<file path="config.mk">
export PLATFORM = ihp-sg13g2
export DESIGN_NAME = cpu_dcache
export DESIGN_NICKNAME = d
export VERILOG_FILES = /design/src/rtl/cpu_dcache_pkg.sv /design/src/rtl/cpu_dcache_array.sv /design/src/rtl/cpu_dcache.sv
export SDC_FILE = /design/constraint.sdc
export NUM_CORES = 2
export LEC_CHECK = 0
export BUFFER_PORTS_ARGS = -buffer_cell sg13g2_buf_2
export CAP_MARGIN = 20
export CORE_MARGIN = 20
export CORE_UTILIZATION = 60
export DETAILED_ROUTE_END_ITERATION = 10
export GPL_ROUTABILITY_DRIVEN = 1
export PLACE_DENSITY = 0.8
export SLEW_MARGIN = 20
export SYNTH_ARGS = -nofsm -noshare
export SYNTH_HDL_FRONTEND = slang
export SYNTH_HIERARCHICAL = 1
export SYNTH_SLANG_ARGS = --single-unit
</file>
<file path="constraint.sdc">
create_clock -name clk -period 3.5 [get_ports clk]
set_input_delay 1.05 -clock clk [delete_from_list [all_inputs] [get_ports clk]]
set_output_delay 1.05 -clock clk [all_outputs]
set_load 0.05 [all_outputs]
</file>
<file path="src/rtl/cpu_dcache_pkg.sv">
// Shared types and sizing helpers for the direct-mapped write-through data cache.
//   state_e      : controller states (IDLE, RD_REQ, RD_WAIT, WR_REQ)
//   idx_bits()   : number of index bits for a given line count
//   tag_bits()   : number of tag bits left over from the 30-bit word address
package cpu_dcache_pkg;

  typedef enum logic [1:0] {
    IDLE    = 2'd0,
    RD_REQ  = 2'd1,
    RD_WAIT = 2'd2,
    WR_REQ  = 2'd3
  } state_e;

  function automatic int idx_bits(input int lines);
    return $clog2(lines);
  endfunction

  function automatic int tag_bits(input int lines);
    return 30 - $clog2(lines);
  endfunction

endpackage

</file>
<file path="src/rtl/cpu_dcache_array.sv">
// Storage for the data cache: one valid bit, one tag and one 32-bit word per line.
// Ports:
//   clk        : clock
//   i_reset_n  : synchronous active-low clear of every valid bit
//   i_idx      : line index used for both the combinational read and the write
//   o_valid    : valid bit of the indexed line
//   o_tag      : tag of the indexed line
//   o_data     : data word of the indexed line
//   i_wr_en    : write the indexed line (tag, valid=1, enabled byte lanes)
//   i_wr_tag   : tag written with the line
//   i_wr_be    : byte-lane enables, lane i covers bits [8i+7:8i]
//   i_wr_data  : data written into the enabled lanes
module cache_array #(
  parameter int LINES = 64,
  parameter int IDX_W = 6,
  parameter int TAG_W = 24
) (
  input  logic             clk,
  input  logic             i_reset_n,
  input  logic [IDX_W-1:0] i_idx,
  output logic             o_valid,
  output logic [TAG_W-1:0] o_tag,
  output logic [31:0]      o_data,
  input  logic             i_wr_en,
  input  logic [TAG_W-1:0] i_wr_tag,
  input  logic [3:0]       i_wr_be,
  input  logic [31:0]      i_wr_data
);

  logic [LINES-1:0] r_valid;
  logic [TAG_W-1:0] r_tag  [LINES];
  logic [31:0]      r_data [LINES];

  assign o_valid = r_valid[i_idx];
  assign o_tag   = r_tag[i_idx];
  assign o_data  = r_data[i_idx];

  always_ff @(posedge clk) begin
    if (!i_reset_n) begin
      r_valid <= '0;
    end else if (i_wr_en) begin
      r_valid[i_idx] <= 1'b1;
    end
  end

  // Tags and data are not reset; an invalid line's contents are never used.
  always_ff @(posedge clk) begin
    if (i_reset_n && i_wr_en) begin
      r_tag[i_idx] <= i_wr_tag;
      for (int i = 0; i < 4; i++) begin
        if (i_wr_be[i]) begin
          r_data[i_idx][8*i +: 8] <= i_wr_data[8*i +: 8];
        end
      end
    end
  end

endmodule

</file>
<file path="src/rtl/cpu_dcache.sv">
// Direct-mapped, write-through, no-write-allocate data cache between the core's
// data port and a valid/ready backing memory.
// Ports:
//   clk, reset            : clock, synchronous active-low reset
//   addr, re, we, din     : core request (byte address, read, byte-lane write enables, write data)
//   dout                  : read data, valid the cycle after a hitting request
//   stall                 : core must hold its request while high
//   mem_req_valid/ready   : memory request handshake
//   mem_req_addr/we/data  : word-aligned address, write byte enables (0 = read), write data
//   mem_resp_valid/data   : read response, one pulse per read request
module cpu_dcache
  import cpu_dcache_pkg::*;
#(
  parameter int LINES = 64
) (
  input  logic        clk,
  input  logic        reset,
  input  logic [31:0] addr,
  input  logic        re,
  input  logic [3:0]  we,
  input  logic [31:0] din,
  output logic [31:0] dout,
  output logic        stall,
  output logic        mem_req_valid,
  input  logic        mem_req_ready,
  output logic [31:0] mem_req_addr,
  output logic [3:0]  mem_req_we,
  output logic [31:0] mem_req_data,
  input  logic        mem_resp_valid,
  input  logic [31:0] mem_resp_data
);

  localparam int IDX_W = idx_bits(LINES);
  localparam int TAG_W = tag_bits(LINES);

  state_e      r_state;
  logic [29:0] r_req_waddr;   // captured word address, addr[31:2]
  logic        r_req_rd;      // captured read (already cleared when a write was present)
  logic [3:0]  r_req_we;
  logic [31:0] r_req_din;
  logic [31:0] r_dout;
  logic        r_mem_valid;
  logic [31:0] r_mem_addr;
  logic [3:0]  r_mem_we;
  logic [31:0] r_mem_data;

  logic [IDX_W-1:0] w_idx;
  logic [TAG_W-1:0] w_req_tag;
  logic             w_line_valid;
  logic [TAG_W-1:0] w_line_tag;
  logic [31:0]      w_line_data;
  logic             w_hit;
  logic             w_rd_miss;
  logic             w_deliver;
  logic             w_stall;
  logic             w_arr_we;
  logic [3:0]       w_arr_be;
  logic [31:0]      w_arr_data;
  logic [1:0]       w_unused_addr_lsb;

  // Byte offset within the word is not meaningful to a word cache.
  assign w_unused_addr_lsb = addr[1:0];

  assign w_idx     = r_req_waddr[IDX_W-1:0];
  assign w_req_tag = r_req_waddr[29 -: TAG_W];

  cache_array #(
    .LINES (LINES),
    .IDX_W (IDX_W),
    .TAG_W (TAG_W)
  ) u_array (
    .clk       (clk),
    .i_reset_n (reset),
    .i_idx     (w_idx),
    .o_valid   (w_line_valid),
    .o_tag     (w_line_tag),
    .o_data    (w_line_data),
    .i_wr_en   (w_arr_we),
    .i_wr_tag  (w_req_tag),
    .i_wr_be   (w_arr_be),
    .i_wr_data (w_arr_data)
  );

  assign w_hit     = w_line_valid && (w_line_tag == w_req_tag);
  assign w_deliver = (r_state == IDLE) && r_req_rd && w_hit;
  assign w_rd_miss = (r_state == IDLE) && r_req_rd && !w_hit;
  assign w_stall   = (r_state != IDLE) || w_rd_miss;

  // Refill writes the whole word; a write hit merges only the enabled lanes.
  // A write miss leaves the array untouched (no allocate).
  assign w_arr_we   = ((r_state == RD_WAIT) && mem_resp_valid) ||
                      ((r_state == WR_REQ) && mem_req_ready && w_hit);
  assign w_arr_be   = (r_state == RD_WAIT) ? 4'hF : r_req_we;
  assign w_arr_data = (r_state == RD_WAIT) ? mem_resp_data : r_req_din;

  // Hit data is forwarded straight from the array in the cycle after the
  // request; r_dout keeps the last delivered word for every other cycle.
  assign dout          = w_deliver ? w_line_data : r_dout;
  assign stall         = w_stall;
  assign mem_req_valid = r_mem_valid;
  assign mem_req_addr  = r_mem_addr;
  assign mem_req_we    = r_mem_we;
  assign mem_req_data  = r_mem_data;

  always_ff @(posedge clk) begin
    if (!reset) begin
      r_state     <= IDLE;
      r_req_waddr <= '0;
      r_req_rd    <= 1'b0;
      r_req_we    <= 4'h0;
      r_req_din   <= '0;
      r_dout      <= '0;
      r_mem_valid <= 1'b0;
      r_mem_addr  <= '0;
      r_mem_we    <= 4'h0;
      r_mem_data  <= '0;
    end else begin
      if (!w_stall) begin
        r_req_waddr <= addr[31:2];
        r_req_rd    <= re && (we == 4'h0);
        r_req_we    <= we;
        r_req_din   <= din;
      end

      if (w_deliver) begin
        r_dout <= w_line_data;
      end

      case (r_state)
        IDLE: begin
          if (w_rd_miss) begin
            r_state     <= RD_REQ;
            r_mem_valid <= 1'b1;
            r_mem_addr  <= {r_req_waddr, 2'b00};
            r_mem_we    <= 4'h0;
          end else if (we != 4'h0) begin
            // Writes go to memory straight from the capture edge.
            r_state     <= WR_REQ;
            r_mem_valid <= 1'b1;
            r_mem_addr  <= {addr[31:2], 2'b00};
            r_mem_we    <= we;
            r_mem_data  <= din;
          end
        end
        RD_REQ: begin
          if (mem_req_ready) begin
            r_state     <= RD_WAIT;
            r_mem_valid <= 1'b0;
          end
        end
        RD_WAIT: begin
          if (mem_resp_valid) begin
            r_state <= IDLE;
          end
        end
        WR_REQ: begin
          if (mem_req_ready) begin
            r_state     <= IDLE;
            r_mem_valid <= 1'b0;
          end
        end
        default: r_state <= IDLE;
      endcase
    end
  end

endmodule

</file>
==> results.toml <==
[pwr]
powerDensity_nw_per_um2 = 279
combPwrFrac_pct = 8.9
finalPower_mw = 115
swShare_pct = 18.4
switchingPower_mw = 21.1
p_int_mw = 93.5
vdd_drop_max_uv = 21400
p_leak_nw = 12300
clkPwrFrac_pct = 38.2
seqPwrFrac_pct = 52.9

[critical_path]
startpoint_type = "flop"
crit_top_cell = "buf_8"
crit_family = "simple AND/OR/NAND/NOR gates"
arrival_ns = 4.41
required_ns = 2.45
cp_slowest_cell = "nand4_1"
cp_max_fo = 8
cp_slowest_stage_delay_ns = 0.45
crit_buf_inv = 14
criticalPathCategory = "reg -> out"
critPathCaptureType = "primary output"

[global_route]
grt_pass1_vias = 128920
overflow = 0
track_usage_pct = 17.5
grt_pass1_wl_um = 1190000
grt_max_degree = 17
antenna_found_initial = 14

[sta]
setup_viol = 3848
finalClockSkew_ns = 0.0267
drv_fanout = 4
slew_violations = 0
slew_headroom_pct = 70.6
fmax_ghz = 0.183
tightest_slew_ns = 0.736
fin_ws_ns = -1.96
finalHoldViolCount = 0
rsz0062_at_grt = "true"
period_minus_slack_ns = 5.46
fin_crit_sh_pct = 156

[drt]
wl_per_cell_um = 44.6
drcViolationCount = 0
top_layer = "Metal5"
wirelength_um = 860000
dr_wl_metal4_um = 69700
ant_nets = 0
drt_iter0_drc = 11159
via_per_inst = 6.66
dr.pass1.iters = 6
routed-via-count = 128538
metal2Wirelength_um = 392000
metal3_length_um = 393000

[cells_and_area]
seq_area_um2 = 187000
area_growth_pct = 24.0
nFillCells = 19553
multi_input_area_um2 = 121000
stdcell_count = 19293
nets = 19357
drive_gt1_share_pct = 12.4

[yosys]
synth_top_cell_by_area = "dfrbpq_1"
ys.flop_type = "dfrbpq_1"
netlist_area_um2 = 331000
ys_types = 39
ys_seq_elements = 3816
syn-instance-count = 12914
ys_warn_count = 4
synth_area_leaders = "dfrbpq_1 56%, mux2_1 24%, mux4_1 3.9%"
synth.top_cell.area_share_pct = 56.4
synth_seq_area_share_pct = 56.4
avgSynthCellArea_um2 = 25.7

[clock_network]
cts_sinks = 3816
clk_pin_slew_worst_paths_ns = 0.03
ctsLongestPathBuffers = 5
clockRootBuffer = "buf_16"
clock_latency_ns = 0.57
cts_htree_levels = 7
cts_tree = "built"
numCtsBuffers = 674
cts_hold_buf = 0

[die]
core_um2 = 547000
io_pins = 207
dieArea_um2 = 613000
taps = 0
fp.dieW_um = 783
dieHeight_um = 783
rows = 195
initial_utilization_pct = 60.5

[place]
io_buffers = 202
dp_cells = 18490
gp_congestion = 0.545
dp_hpwl_um = 634000

[flow_run]
drv_cap = 0

[run_status]
violations = "max-fanout violations, negative setup slack"
status = "complete, but fails checks"

[worst_hold_path]
hold_path.class = "reg -> reg"
## synthesized netlist by cell type, drive strengths merged (15+ instances only)
cell / n
a21o: 118
a21oi: 216
a221oi: 318
a22oi: 690
and2: 340
buf: 1528
dfrbpq: 3816
inv: 18
mux2: 4309
mux4: 336
nand2: 307
nand2b: 49
nand3: 66
nand4: 50
nor2: 236
nor2b: 19
nor3: 15
o21ai: 382
or4: 21
xnor2: 24
## power by group through the flow
| stage | Clock [mW] | Sequential [mW] | Combinational [mW] |
|---|---|---|---|
| floorplan | 0 | 61.0 | 6.26 |
| CTS | 43.4 | 60.5 | 9.85 |
| global route | 45.0 | 60.6 | 10.7 |
| detailed placement | 0 | 61.0 | 9.65 |
| finish | 43.7 | 60.5 | 10.2 |
| global placement | 0 | 61.0 | 9.55 |
## cells by family (layout without fill, tap and decap cells)
kind of cell	Yosys count	after routing	synth area share (%)
buffers and inverters	1546	4102	7.11
muxes	4645	4645	27.5
other	3	3826	0.00657
and+or+nand+nor	1156	1156	3.15
AOI/OAI and AO/OA	1724	1724	5.74
xor gates and xnor gates	24	24	0.105
DFF	3816	3816	56.4
## flip-flops by register name (all words and copies together) (netlist names)
register         cells
u_array/r_valid     64
r_req_rd             1
u_array/r_tag     1536
mem_req_data        32
r_req_din           32
r_req_we             4
u_array/r_data    2048
mem_req_addr        30
mem_req_we           4
r_state              2
mem_req_valid        1
r_dout              32
r_req_waddr         30
## cells in the final DEF, fill, tap and decap left out, drive strengths merged
master     instances
a21o             118
a21oi            216
a221oi           318
a22oi            690
and2             340
and3              12
and4              12
antennanp          8
buf             4084
dfrbpq          3816
inv               18
mux2            4309
mux4             336
nand2            307
nand2b            49
nand3             66
nand3b             6
nand4             50
nor2             236
nor2b             19
nor3              15
nor4               5
o21ai            382
or2               12
or3                6
or4               21
tiehi           3816
tielo              2
xnor2             24
## repair_timing
item                                    4_1_cts  5_1_grt
setup buffers                                71       17
endpoints found under the hold margin         0        0
endpoints found under the setup margin     3848     3848
pin swaps                                    31       33
gates resized for setup                     177       69
## layer usage
metal / vias up / global-route usage, %
Metal4: 256 / 2.15
Metal1: 59601 / -
Metal3: 6749 / 29.2
Metal2: 61932 / 39.3
Metal5: - / 0.229
## final timing paths
path	from	endpoint	slack, ns	cells past startpoint
worst max-delay path	r_req_waddr[2]	dout[29]	-1.96	25
worst min-delay path	mem_req_we[0]	mem_req_we[0]	0.30	2
worst max register to register	r_req_waddr[2]	r_req_waddr[15]	-1.40	42
worst min register to register	mem_req_we[0]	mem_req_we[0]	0.30	2
## cell type report
type / count / share of cell area [%]
flip-flops and latches: 3816 / 45.5
multi-input cells: 7549 / 29.4
repair buffers: 3375 / 10.5
clock buffers: 709 / 7.83
tie cells: 3818 / 6.74
inverters: 18 / 0.0247
diodes: 8 / 0.0106
## worst reg2reg max path: cells and delay by family, from the launching register on
| family | cells | stage delay (ns) |
|---|---|---|
| buffers and inverters | 30 | 2.50 |
| xor gates and xnor gates | 1 | 0.11 |
| AOI/OAI and AO/OA | 4 | 0.67 |
| and+or+nand+nor | 7 | 1.26 |
| DFF | 1 | 0.19 |
## per-stage QoR
| step | utilization [%] | hold slack, ns | cell area [um^2] | setup WS [ns] | setup TNS (ns) |
|---|---|---|---|---|---|
| floorplan | - | 0.290 | 359000 | 0.0896 | 0 |
| global placement | 68.7 | 0.278 | 376000 | -1.64 | -4260.31 |
| detailed placement | 68.7 | 0.287 | 376000 | -1.58 | -4002.10 |
| CTS | 75.0 | 0.294 | 410000 | -2.06 | -3616.52 |
| global route | 75.1 | 0.313 | 411000 | -2.29 | -4765.47 |
| finish | 75.1 | 0.299 | 411000 | -1.96 | -4082.05 |
Power figures use the tool's default switching activity.
